## src/rtl/mips_pkg.sv

```systemverilog
// Shared MIPS definitions: opcodes, multi-cycle control states and the
// mux/ALU/trap encodings used across the datapath and control blocks.
package mips_pkg;

    localparam logic [5:0] OP_RTYPE = 6'h00;
    localparam logic [5:0] OP_J     = 6'h02;
    localparam logic [5:0] OP_BEQ   = 6'h04;
    localparam logic [5:0] OP_ADDI  = 6'h08;
    localparam logic [5:0] OP_LW    = 6'h23;
    localparam logic [5:0] OP_SW    = 6'h2B;

    typedef enum logic [3:0] {
        S_FETCH  = 4'd0,
        S_DECODE = 4'd1,
        S_MEMADR = 4'd2,
        S_MEMRD  = 4'd3,
        S_MEMWB  = 4'd4,
        S_MEMWR  = 4'd5,
        S_EXEC   = 4'd6,
        S_ALUWB  = 4'd7,
        S_BRANCH = 4'd8,
        S_ADDIEX = 4'd9,
        S_ADDIWB = 4'd10,
        S_JUMP   = 4'd11,
        S_TRAP   = 4'd15
    } state_t;

    localparam logic [1:0] ALU_ADD   = 2'd0;
    localparam logic [1:0] ALU_SUB   = 2'd1;
    localparam logic [1:0] ALU_FUNCT = 2'd2;

    localparam logic [1:0] SRCB_REGB    = 2'd0;
    localparam logic [1:0] SRCB_FOUR    = 2'd1;
    localparam logic [1:0] SRCB_IMM     = 2'd2;
    localparam logic [1:0] SRCB_IMM_SH2 = 2'd3;

    localparam logic [1:0] PC_ALU    = 2'd0;
    localparam logic [1:0] PC_ALUOUT = 2'd1;
    localparam logic [1:0] PC_JUMP   = 2'd2;

    localparam logic [1:0] TC_NONE    = 2'd0;
    localparam logic [1:0] TC_ILLEGAL = 2'd1;
    localparam logic [1:0] TC_TIMEOUT = 2'd2;

endpackage

```

## src/rtl/mips_mem_watchdog.sv

```systemverilog
// Memory-wait watchdog: counts consecutive stalled cycles and flags the
// stall cycle that reaches TIMEOUT (TIMEOUT=0 disables it).
module mips_mem_watchdog #(
    parameter int unsigned TIMEOUT = 255,
    parameter int unsigned TMO_W   = 8
) (
    input  logic clk,
    input  logic rst,
    input  logic waiting,
    input  logic clear,
    output logic expired
);

    // expired fires combinationally on the TIMEOUT-th stall cycle, so the
    // count only has to reach TIMEOUT-1 in the register.
    localparam logic [TMO_W-1:0] LAST = TMO_W'((TIMEOUT == 0) ? 0 : TIMEOUT - 1);

    logic [TMO_W-1:0] count;

    always_ff @(posedge clk) begin
        if (rst || clear) begin
            count <= '0;
        end else if (waiting) begin
            count <= count + TMO_W'(1);
        end
    end

    assign expired = (TIMEOUT != 0) && waiting && (count == LAST);

endmodule

```

## src/rtl/mips_mc_control.sv

```systemverilog
// Multi-cycle MIPS control FSM: sequences fetch/decode/execute/memory/
// writeback, handshakes with shared memory, traps on bad opcodes/timeouts.
module mips_mc_control
    import mips_pkg::*;
#(
    parameter int unsigned TIMEOUT = 255,
    parameter int unsigned TMO_W   = 8
) (
    input  logic       clk,
    input  logic       rst,
    input  logic [5:0] opcode,
    input  logic       alu_zero,
    input  logic       mem_ready,
    output logic       pc_write,
    output logic       pc_write_cond,
    output logic       iord,
    output logic       mem_read,
    output logic       mem_write,
    output logic       ir_write,
    output logic       mem_to_reg,
    output logic       reg_dst,
    output logic       reg_write,
    output logic       alu_src_a,
    output logic [1:0] alu_src_b,
    output logic [1:0] alu_op,
    output logic [1:0] pc_src,
    output logic       retire,
    output logic       trap,
    output logic [1:0] trap_cause,
    output logic [3:0] state_dbg
);

    state_t     state, state_next;
    logic [1:0] cause_next;
    logic [1:0] trap_cause_q;
    logic       waiting, expired;

    always_ff @(posedge clk) begin
        if (rst) begin
            state        <= S_FETCH;
            trap_cause_q <= TC_NONE;
        end else begin
            state <= state_next;
            if (state != S_TRAP && state_next == S_TRAP) begin
                trap_cause_q <= cause_next;
            end
        end
    end

    assign waiting = ((state == S_FETCH) || (state == S_MEMRD) || (state == S_MEMWR))
                     && !mem_ready;

    mips_mem_watchdog #(
        .TIMEOUT (TIMEOUT),
        .TMO_W   (TMO_W)
    ) u_watchdog (
        .clk     (clk),
        .rst     (rst),
        .waiting (waiting),
        .clear   (state_next != state),
        .expired (expired)
    );

    // alu_zero is consumed by the datapath through pc_write_cond; the
    // sequence itself never branches on it.
    logic unused_zero;
    assign unused_zero = alu_zero;

    always_comb begin
        state_next    = state;
        cause_next    = TC_NONE;
        pc_write      = 1'b0;
        pc_write_cond = 1'b0;
        iord          = 1'b0;
        mem_read      = 1'b0;
        mem_write     = 1'b0;
        ir_write      = 1'b0;
        mem_to_reg    = 1'b0;
        reg_dst       = 1'b0;
        reg_write     = 1'b0;
        alu_src_a     = 1'b0;
        alu_src_b     = SRCB_REGB;
        alu_op        = ALU_ADD;
        pc_src        = PC_ALU;
        retire        = 1'b0;
        trap          = 1'b0;

        case (state)
            S_FETCH: begin
                mem_read  = 1'b1;
                alu_src_b = SRCB_FOUR;
                ir_write  = mem_ready;
                pc_write  = mem_ready;
                if (mem_ready) begin
                    state_next = S_DECODE;
                end else if (expired) begin
                    state_next = S_TRAP;
                    cause_next = TC_TIMEOUT;
                end
            end
            S_DECODE: begin
                alu_src_b = SRCB_IMM_SH2;
                case (opcode)
                    OP_LW, OP_SW: state_next = S_MEMADR;
                    OP_RTYPE:     state_next = S_EXEC;
                    OP_BEQ:       state_next = S_BRANCH;
                    OP_ADDI:      state_next = S_ADDIEX;
                    OP_J:         state_next = S_JUMP;
                    default: begin
                        state_next = S_TRAP;
                        cause_next = TC_ILLEGAL;
                    end
                endcase
            end
            S_MEMADR: begin
                alu_src_a  = 1'b1;
                alu_src_b  = SRCB_IMM;
                state_next = (opcode == OP_SW) ? S_MEMWR : S_MEMRD;
            end
            S_MEMRD: begin
                iord     = 1'b1;
                mem_read = 1'b1;
                if (mem_ready) begin
                    state_next = S_MEMWB;
                end else if (expired) begin
                    state_next = S_TRAP;
                    cause_next = TC_TIMEOUT;
                end
            end
            S_MEMWB: begin
                mem_to_reg = 1'b1;
                reg_write  = 1'b1;
                retire     = 1'b1;
                state_next = S_FETCH;
            end
            S_MEMWR: begin
                iord      = 1'b1;
                mem_write = 1'b1;
                retire    = mem_ready;
                if (mem_ready) begin
                    state_next = S_FETCH;
                end else if (expired) begin
                    state_next = S_TRAP;
                    cause_next = TC_TIMEOUT;
                end
            end
            S_EXEC: begin
                alu_src_a  = 1'b1;
                alu_op     = ALU_FUNCT;
                state_next = S_ALUWB;
            end
            S_ALUWB: begin
                reg_dst    = 1'b1;
                reg_write  = 1'b1;
                retire     = 1'b1;
                state_next = S_FETCH;
            end
            S_BRANCH: begin
                alu_src_a     = 1'b1;
                alu_op        = ALU_SUB;
                pc_src        = PC_ALUOUT;
                pc_write_cond = 1'b1;
                retire        = 1'b1;
                state_next    = S_FETCH;
            end
            S_ADDIEX: begin
                alu_src_a  = 1'b1;
                alu_src_b  = SRCB_IMM;
                state_next = S_ADDIWB;
            end
            S_ADDIWB: begin
                reg_write  = 1'b1;
                retire     = 1'b1;
                state_next = S_FETCH;
            end
            S_JUMP: begin
                pc_src     = PC_JUMP;
                pc_write   = 1'b1;
                retire     = 1'b1;
                state_next = S_FETCH;
            end
            S_TRAP: begin
                trap = 1'b1;
            end
            default: begin
                state_next = S_TRAP;
                cause_next = TC_ILLEGAL;
            end
        endcase
    end

    assign trap_cause = trap_cause_q;
    assign state_dbg  = state;

endmodule

```

## config.mk

```make
export PLATFORM = ihp-sg13g2
export DESIGN_NAME = mips_mc_control
export DESIGN_NICKNAME = d
export VERILOG_FILES = /design/src/rtl/mips_pkg.sv /design/src/rtl/mips_mem_watchdog.sv /design/src/rtl/mips_mc_control.sv
export SDC_FILE = /design/constraint.sdc
export NUM_CORES = 1
export LEC_CHECK = 0
export BUFFER_PORTS_ARGS = -buffer_cell sg13g2_buf_2
export CAP_MARGIN = 10
export CORE_MARGIN = 22
export CORE_UTILIZATION = 55
export DETAILED_ROUTE_END_ITERATION = 10
export GPL_TIMING_DRIVEN = 0
export HOLD_SLACK_MARGIN = 0.03
export PLACE_DENSITY = 0.85
export SYNTH_ARGS = -nofsm -noshare
export SYNTH_HDL_FRONTEND = slang
export SYNTH_HIERARCHICAL = 1
export SYNTH_SLANG_ARGS = --single-unit
export TNS_END_PERCENT = 100
```

## constraint.sdc

```tcl
create_clock -name clk -period 3.3 [get_ports clk]
set_clock_uncertainty 0.2 [all_clocks]
set_input_delay 0.66 -clock clk [delete_from_list [all_inputs] [get_ports clk]]
set_output_delay 0.66 -clock clk [all_outputs]
set_load 0.005 [all_outputs]
```

==> out/results.ini, run 1 <==
[outcome]
outcome=finished, final reports clean

[worst_setup_path]
cpMaxStageDelayCell=dfrbpq_1
cp-start-kind=flop
path_class=flop to primary output
cpMostUsedCell=buf_2
path_cells=buf_2 > buf_1 > buf_1 > buf_2 > a21oi_1 > nor2_2 > nand4_1 > nor3_2 > nand2b_1 > nor4_1 > nor3_1 > nor2_1 > a221oi_1 > buf_2
crit_buf_inv=5
cp_data_arrival_time_ps=2240
crit_fanout=8
crit_family=simple AND/OR/NAND/NOR gates
max_stage_delay_ps=250
crit_required_ps=2440
end_kind=primary output

[place]
gp_congestion=0.5017
post-dp-hpwl_microns=4173
io_buffers=32

[sta]
grt_setup_unrepaired=no
fmax_ghz=0.3224
tightest_slew_ps=229.5
setup_tns_ps=0
fin_crit_sh=0.9400
relSlewSlack=0.9085
min_period_ps=3102
drv_fanout=0
finalHoldViolCount=0
slew_viol_final=0
setup_violations=0

[logic_synthesis]
synth_compound_area_frac=0.1625
synthMuxAreaShare=0.01650
synth_xor_area_frac=0.05281
post_synth_num_cell_types=28
synth_cells=171
ys_ff_latch=14
syn_area_sq_mm=0.002199
synthSimpleGateAreaFrac=0.3697
synth_warnings=4
synth.avg_cell_area_sq_um=12.86
yosysSeqAreaShare=0.3119
synth_comb_area_leader=simple AND/OR/NAND/NOR gates

[floorplan]
floorplan.io_pins=34
nWellTaps=0
start_util=0.5782
fp.dieH_microns=107.2
coreArea_sq_mm=0.003803
num_rows=16
dieArea_sq_mm=0.01150
fp.dieW_microns=107.2

[clock_network]
htree_levels=1
clk_pin_slew_ps=80
numCtsBuffers=3
clock-sinks=14
clockBufferDepth=2
insertion_delay_ps=180
cts_hold_buf=0
cts_root_buf=buf_2
cts_tree=done

[route]
avgRoutedWirePerCell_microns=22.22
ant_nets=0
num_vias=1343
drt_iter0_drc=87
viasPerCell=5.890
first_pass_iters=4
route.final.wire_length_microns=5066
drc=0

[cells_and_area]
nets=240
area_delta_synth_final_pct=22.44
post-route-util=0.7080
drive_gt1_frac=0.2018
diodes=0

[global_routing]
grt_max_degree=9
first_global_vias=1357
antenna_found_initial=0
grt_pass1_wl_microns=8244
overflow=0
grt_usage=0.06565

[power_and_ir_drop]
power.density_mw_per_mm2=311.4
ir_drop_v=0.002027
p_leak_uw=0.08157

[min_path]
hp-class=flop to flop

[flow_run]
cap_viol_max_count=0

## placed cells by master, fill, tap and decap left out
cell,n
buf_2,39
nor2_1,21
buf_1,15
dfrbpq_1,14
tiehi,14
nor2b_1,12
a21oi_1,12
o21ai_1,12
nand2_1,9
or2_1,8
inv_1,8
nand3_1,7
nor4_1,6
xor2_1,6
nand4_1,6
nand2b_1,5
a221oi_1,4
a22oi_1,4
or3_1,4
and2_1,3
a21o_1,3
and3_1,3
buf_8,2
nor3_1,2
xnor2_1,2
mux2_1,2
nand2b_2,1
nor2b_2,1
nor2_2,1
nor3_2,1
buf_4,1
## state kept, by name, summed over array words and instances (netlist names)
signal,flops
state_dbg,4
u_watchdog/count,8
trap_cause,2
## cell families after synthesis
family / after synthesis
compound gates: 35
flops: 14
simple gates: 90
buf+inv: 20
other cells: 2
xor+xnor: 8
mux: 2
## cell usage after synthesis
master | number | area, sq um
a21o_1 | 3 | 38.10
a21oi_1 | 12 | 108.9
a221oi_1 | 4 | 58.06
a22oi_1 | 4 | 43.39
and2_1 | 3 | 27.22
and3_1 | 3 | 38.10
buf_1 | 6 | 43.55
buf_2 | 3 | 27.22
buf_4 | 1 | 14.52
buf_8 | 2 | 47.17
dfrbpq_1 | 14 | 685.8
inv_1 | 8 | 43.55
mux2_1 | 2 | 36.29
nand2_1 | 9 | 65.32
nand2b_1 | 5 | 45.36
nand2b_2 | 1 | 14.52
nand3_1 | 7 | 63.50
nand4_1 | 6 | 65.32
nor2_1 | 22 | 159.7
nor2b_1 | 13 | 117.9
nor3_1 | 3 | 27.22
nor4_1 | 6 | 65.32
o21ai_1 | 12 | 108.9
or2_1 | 8 | 72.58
or3_1 | 4 | 50.80
tiehi | 2 | 14.52
xnor2_1 | 2 | 29.03
xor2_1 | 6 | 87.09
## worst paths after layout
check | from | to | slack, ps | depth (start not counted)
hold / removal | trap_cause[1] | trap_cause[1] | 120 | 2
hold reg to reg | trap_cause[1] | trap_cause[1] | 120 | 2
setup reg to reg | state_dbg[2] | u_watchdog/count[7] | 530 | 17
setup / recovery | state_dbg[2] | retire | 200 | 14
## repair_timing
item	CTS	global route
pin swaps	0	2
setup endpoints to repair	1	7
setup buffers	0	4
resized for setup	1	3
## area by class of cell
type | instances | area [sq um]
tie | 14 | 101.6
buffer | 12 | 132.5
clock buffer | 3 | 27.22
inverter | 8 | 43.55
multi-input combinational | 135 | 1337
fill | 202 | 1110
sequential | 14 | 685.8
timing repair buffer | 42 | 364.7
## per-stage QoR
stage / worst slack (ps) / cells / power, uW / area, sq um / hold WS, ps
finish: 198.1 / 228 / 838.5 / 2693 / 117.2
global route: 13.07 / 228 / 900.5 / 2693 / 145.0
CTS: 11.88 / 224 / 830.3 / 2651 / 118.6
detailed placement: 0.9008 / 221 / 778.0 / 2620 / 96.81
global placement: 138.1 / 215 / 749.4 / 2576 / 80.60
floorplan: 612.5 / 183 / 602.3 / 2286 / 72.29
## where the power goes
part,switching [uW],total [uW],internal (uW)
logic,264,500,236
clock network,32.1,50.5,18.3
registers,18.0,288,270
## worst register-to-register path, stage by stage (launching register included)
cell and delay (ps):
dfrbpq_1 250, buf_2 110, buf_1 150, buf_1 140
buf_2 140, a21oi_1 100, nor2_2 120, nand4_1 200
nor3_2 180, nand2b_1 130, nor4_1 130, nor3_1 80
nor2_1 120, xnor2_1 120, nand4_1 110, or2_1 120
buf_1 140, a21oi_1 90
## per-layer routing
layer | vias up | GRT usage | routed length [microns]
Metal5 | - | 0 | 0
Metal3 | 38 | 0.09360 | 2142
Metal2 | 605 | 0.1792 | 2743
Metal4 | 0 | 0.001757 | 180
Metal1 | 700 | - | -
No activity file was read; power rests on OpenSTA's default activity.
==> run 2: changes to the inputs <==
- clock period: 3.3 -> 3.1 ns (I/O delays scaled with it)
==> run 2 against run 1 <==
  * Worst hold slack better by 0.70 ps
  * Sequential share of layout area shrank 1.6 points
  * Critical path type is now primary input to primary output
  * Register-to-register slack got worse by 290 ps
  * Combinational power grew 14%
  * Via count up 15%
  * Sequential power rose by 6%
  * Utilization grew 4.9 points
  * Die area is the same
  * Count of clock-buffer cells in the layout unchanged
  * Setup slack worse by 2.0 ps
  * Final area is 6.9% higher
  * Power increased by 11%
==> out/results.ini, run 2 (synthesis gave the netlist of run 1 again) <==
[worst_setup_path]
path_class=primary input to primary output
crit_required_ps=2280  ; -160 ps
max_stage_delay_ps=210  ; -40 ps
crit_fanout=8  ; unchanged
end_kind=primary output
cp-start-kind=primary input
cpMaxStageDelayCell=nor2b_1
path_cells=buf_2 > buf_4 > or2_1 > nor2_2 > nand4_1 > buf_1 > nor3_2 > nor2b_1 > a221oi_1 > nor2_1 > a221oi_1 > buf_2
cp_data_arrival_time_ps=2080  ; -160 ps

[sta]
finalHoldViolCount=0  ; unchanged
slew_viol_final=0  ; unchanged
setup_violations=0  ; unchanged
min_period_ps=2904
fmax_ghz=0.3444
drv_fanout=0  ; unchanged
tightest_slew_ps=231.8  ; +2.331 ps
relSlewSlack=0.9075  ; -0.0009290
fin_crit_sh=0.9368

[floorplan]
fp.dieW_microns=107.2  ; unchanged
fp.dieH_microns=107.2  ; unchanged
coreArea_sq_mm=0.003803  ; unchanged
start_util=0.5782  ; unchanged
num_rows=16  ; unchanged
nWellTaps=0  ; unchanged
dieArea_sq_mm=0.01150  ; unchanged
floorplan.io_pins=34  ; unchanged

[cells_and_area]
largest_register=u_watchdog/count
final_cells=247  ; +8.3%
nets=259  ; +7.9%
layout_common_cells=buf_2, buf_1, nor2_1, tiehi
area_delta_synth_final_pct=30.94
post-route-util=0.7572  ; +0.04914
largest_reg_flops=8  ; unchanged
final_common_cell=buf_2
drive_gt1_frac=0.2146  ; +0.01282
diodes=0  ; unchanged

[power_and_ir_drop]
ir_drop_v=0.001557  ; -23%
power.total_uw=931.4  ; +11%
power.density_mw_per_mm2=323.5  ; +3.9%
p_leak_uw=0.07329  ; -10%

[min_path]
hp-class=flop to flop

[clock_network]
insertion_delay_ps=180  ; about the same
numCtsBuffers=3  ; unchanged
clk_pin_slew_ps=80  ; about the same
htree_levels=1  ; unchanged
cts_tree=done
cts_root_buf=buf_2
clockBufferDepth=2  ; unchanged
clock-sinks=14  ; unchanged

[place]
gp_congestion=0.5017  ; unchanged
post-dp-hpwl_microns=4173  ; unchanged
dp.cells=221  ; unchanged
io_buffers=32  ; unchanged

[route]
num_vias=1548  ; +15%
drt_iter0_drc=159  ; +83%
drc=0  ; unchanged
avgRoutedWirePerCell_microns=24.60  ; +11%
first_pass_iters=4  ; unchanged
viasPerCell=6.267  ; +6.4%
ant_nets=0  ; unchanged
route.final.wire_length_microns=6076  ; +20%

[flow_run]
cap_viol_max_count=0  ; unchanged

[global_routing]
grt_max_degree=9  ; unchanged
overflow=0  ; unchanged
first_global_vias=1492  ; +9.9%
grt_usage=0.07681  ; +0.01116
grt_pass1_wl_microns=9403  ; +14%
antenna_found_initial=0  ; unchanged

[outcome]
outcome=finished, final reports clean

[run 2: cell count changes in the layout (fill, tap and decap cells not counted)]
cell	previous run	this run
nand2b_1	5	4
buf_1	15	31
a21oi_1	12	10
buf_4	1	3
nor2b_1	12	13
nand2_2	0	1
a21oi_2	0	2
nor2b_2	1	0
dfrbpq_2	0	1
dfrbpq_1	14	13
buf_8	2	3
nand2b_2	1	2
nand2_1	9	8
[run 2: per-layer routing]
layer | wire [microns] | vias up | GRT usage
Metal1 | - | 734 | -
Metal2 | 3044 | 719 | 0.2060
Metal3 | 2420 | 91 | 0.1053
Metal4 | 582 | 4 | 0.01142
Metal5 | 28 | - | 0
[run 2: final cells by class]
| cell class | count | area, sq um |
|---|---|---|
| inverters | 8 | 43.55 |
| repair buffers | 61 | 531.6 |
| fillers | 186 | 923.5 |
| clock buffers | 3 | 27.22 |
| plain buffers | 12 | 134.3 |
| multi-input cells | 135 | 1354 |
| flip-flops and latches | 14 | 687.7 |
| tie cells | 14 | 101.6 |
[run 2: worst paths after layout]
path	startpoint	endpoint	slack [ps]	cells after the start
setup / recovery	mem_ready	retire	200	12
hold / removal	trap_cause[1]	trap_cause[1]	120	2
setup reg to reg	state_dbg[1]	u_watchdog/count[7]	240	29
hold reg to reg	trap_cause[1]	trap_cause[1]	120	2
[run 2: power breakdown]
group / internal (uW) / switching [uW]
registers: 287 / 17.9
clock network: 19.6 / 36.7
logic: 263 / 307
[run 2: what timing repair did]
item                                    in CTS  in global routing
hold buffers                                 0                  0
setup buffers                               22                  2
endpoints found under the setup margin       1                  3
pin swaps                                    2                  6
endpoints found under the hold margin        0                  0
gates resized for setup                      2                 13
[run 2: stage by stage]
| step | hold slack [ps] | worst slack [ps] | setup TNS [ps] | cell area, sq um |
|---|---|---|---|---|
| floorplan | 72.29 | 492.5 | 0 | 2286 |
| global placement | 80.60 | 18.11 | 0 | 2576 |
| detailed placement | 96.81 | -119.1 | -147.1 | 2620 |
| CTS | 118.6 | 55.42 | 0 | 2818 |
| global route | 145.8 | -4.166 | -4.166 | 2879 |
| finish | 117.9 | 196.0 | 0 | 2879 |
[run 2: critical path, delay by kind of cell]
family / cells / cell delay (ps)
AO/OA/AOI/OAI: 2 / 240
AND/OR/NAND/NOR: 6 / 840
buffers and inverters: 4 / 370
==> run 3: changes to the inputs <==
- CORE_AREA: not set -> 22 22 85 88
- CORE_MARGIN: 22 -> not set
- CORE_UTILIZATION: 55 -> not set
- DIE_AREA: not set -> 0 0 107 110
- PLACE_DENSITY: 0.85 -> 0.86
- clock period: 3.1 -> 3.38 ns (I/O delays scaled with it)
==> run 3 against run 2 <==
  * Sequential share of layout area rose by 1.6 points
  * Final area fell by 6.6%
  * Wire length shrank 20%
  * Final cell count shrank 7.7%
  * Non-clock buffer count shrank 19
  * Critical path depth rose by 2
  * Critical path type is now flop to primary output
==> out/results.ini, run 3 (synthesis gave the netlist of run 1 again) <==
[outcome]
outcome=finished, final reports clean

[cells_and_area]
nets=240  ; -7.3%
layout_common_cells=buf_2, nor2_1, buf_1, dfrbpq_1, tiehi
drive_gt1_frac=0.1974  ; -0.01721
largest_register=u_watchdog/count
final_cells=228  ; -7.7%
area_delta_synth_final_pct=22.28
largest_reg_flops=8  ; unchanged
post-route-util=0.6655  ; -0.09169
diodes=0  ; unchanged
final_common_cell=buf_2

[global_routing]
first_global_vias=1309  ; -12%
grt_max_degree=9  ; unchanged
antenna_found_initial=0  ; unchanged
grt_pass1_wl_microns=7898  ; -16%
overflow=0  ; unchanged
grt_usage=0.05930  ; -0.01750

[clock_network]
clk_pin_slew_ps=80  ; about the same
clockBufferDepth=2  ; unchanged
cts_tree=done
htree_levels=1  ; unchanged
cts_root_buf=buf_2
cts_hold_buf=0  ; unchanged
numCtsBuffers=3  ; unchanged
insertion_delay_ps=170  ; about the same
clock-sinks=14  ; unchanged

[place]
gp_congestion=0.4954  ; -1.3%
io_buffers=32  ; unchanged
post-dp-hpwl_microns=3995  ; -4.3%
dp.cells=221  ; unchanged

[power_and_ir_drop]
ir_drop_v=0.002793  ; +79%
power.total_uw=817.5  ; -12%
p_leak_uw=0.09376  ; +28%
power.density_mw_per_mm2=304.0  ; -6.0%

[route]
drt_iter0_drc=109  ; -31%
first_pass_iters=4  ; unchanged
dr_wl_metal3_microns=1946  ; -20%
drc=0  ; unchanged
wirelength_metal2_microns=2693  ; -12%
avgRoutedWirePerCell_microns=21.32  ; -13%
wl_metal4_microns=222  ; -62%
num_vias=1361  ; -12%
route.final.wire_length_microns=4862  ; -20%
viasPerCell=5.969  ; -4.8%
ant_nets=0  ; unchanged

[min_path]
holdPathEnd=trap_cause[1]
hp-class=flop to flop
hp-start=trap_cause[1]
hold_path_depth=2  ; unchanged

[floorplan]
fp.dieH_microns=110  ; +2.6%
floorplan.io_pins=34  ; unchanged
nWellTaps=0  ; unchanged
start_util=0.5442  ; -0.03401
num_rows=17  ; +1
coreArea_sq_mm=0.004041  ; +6.3%
dieArea_sq_mm=0.01177  ; +2.4%
fp.dieW_microns=107  ; -0.21%

[sta]
relSlewSlack=0.9190  ; +0.01149
drv_fanout=0  ; unchanged
min_period_ps=3084
tightest_slew_ps=203.0  ; -28.82 ps
setup_violations=0  ; unchanged
grt_setup_unrepaired=no
finalHoldViolCount=0  ; unchanged
timing.hold.ws_ps=136.3  ; +18.49 ps
slew_viol_final=0  ; unchanged
setup_tns_ps=0  ; unchanged
fin_crit_sh=0.9126
fmax_ghz=0.3242

[worst_setup_path]
end_kind=primary output
path_cells=buf_2 > buf_1 > buf_1 > buf_2 > a21oi_1 > nor2_2 > nand4_1 > nor3_2 > nand2b_1 > nor4_1 > nor3_1 > nor2_1 > a221oi_1 > buf_2
path_class=flop to primary output
r2r_cells=17  ; -41%
cpMostUsedCell=buf_2
cp_data_arrival_time_ps=2210  ; +130 ps
timing.rr.end=u_watchdog/count[5]
reg2reg_slack_ps=640  ; +400 ps
reg2reg_from=state_dbg[2]
cp-start-kind=flop
max_stage_delay_ps=240  ; +30 ps
crit_required_ps=2500  ; +220 ps
cpMaxStageDelayCell=dfrbpq_1
crit_fanout=8  ; unchanged

[flow_run]
cap_viol_max_count=0  ; unchanged

run 3: changes by cell type in the layout (fill, tap and decap cells not counted):
cell and delta:
buf_1 -16, a21oi_1 +2, a21oi_2 -2, buf_4 -2
buf_8 -1, dfrbpq_1 +1, dfrbpq_2 -1, nand2_1 +1
nand2_2 -1, nand2b_1 +1, nand2b_2 -1
run 3: worst max path at each step:
stage	startpoint	end	slack (ps)	cells past startpoint
2_1_floorplan	mem_ready	retire	660	9
3_3_place_gp	mem_ready	retire	210	10
3_5_place_dp	mem_ready	retire	50	12
4_1_cts	state_dbg[2]	retire	120	14
5_1_grt	state_dbg[2]	retire	40	14
6_report	state_dbg[2]	retire	300	14
run 3: final cells by class:
type	count	area (sq um)
inverters	8	43.55
repair buffers	42	364.7
fillers	228	1352
clock buffers	3	27.22
flip-flops and latches	14	685.8
plain buffers	12	132.5
multi-input cells	135	1334
tie cells	14	101.6
run 3: worst max-delay path, delay by kind of cell, from the launching register on:
kind | cells | cell delay, ps
AOI/OAI and AO/OA | 2 | 190
DFF | 1 | 240
and+or+nand+nor | 7 | 970
buffers and inverters | 5 | 620
run 3: layer usage:
layer / GRT usage / up-vias / part of all wire
Metal1: - / 698 / -
Metal2: 0.1609 / 608 / 0.55
Metal3: 0.08471 / 55 / 0.40
Metal4: 0 / 0 / 0.046
Metal5: 0 / - / 0
run 3: repair_timing:
action / 4_1_cts / 5_1_grt
setup buffers: 0 / 4
endpoints found under the setup margin: 1 / 1
pin swaps: 0 / 2
resized for setup: 1 / 2
hold endpoints to repair: 0 / 0
run 3: power breakdown:
part | switching (uW) | internal (uW) | total, uW
Combinational | 257 | 231 | 488
Sequential | 17.0 | 263 | 280
Clock | 31.4 | 17.9 | 49.4
Total | 306 | 512 | 818
run 3: stage by stage:
stage                     instance area (sq um)  worst slack (ps)
after detailed placement                   2620             51.00
after floorplan                            2286             660.5
after global routing                       2689             41.22
final                                      2689             295.6
after global placement                     2576             207.1
after CTS                                  2651             124.6
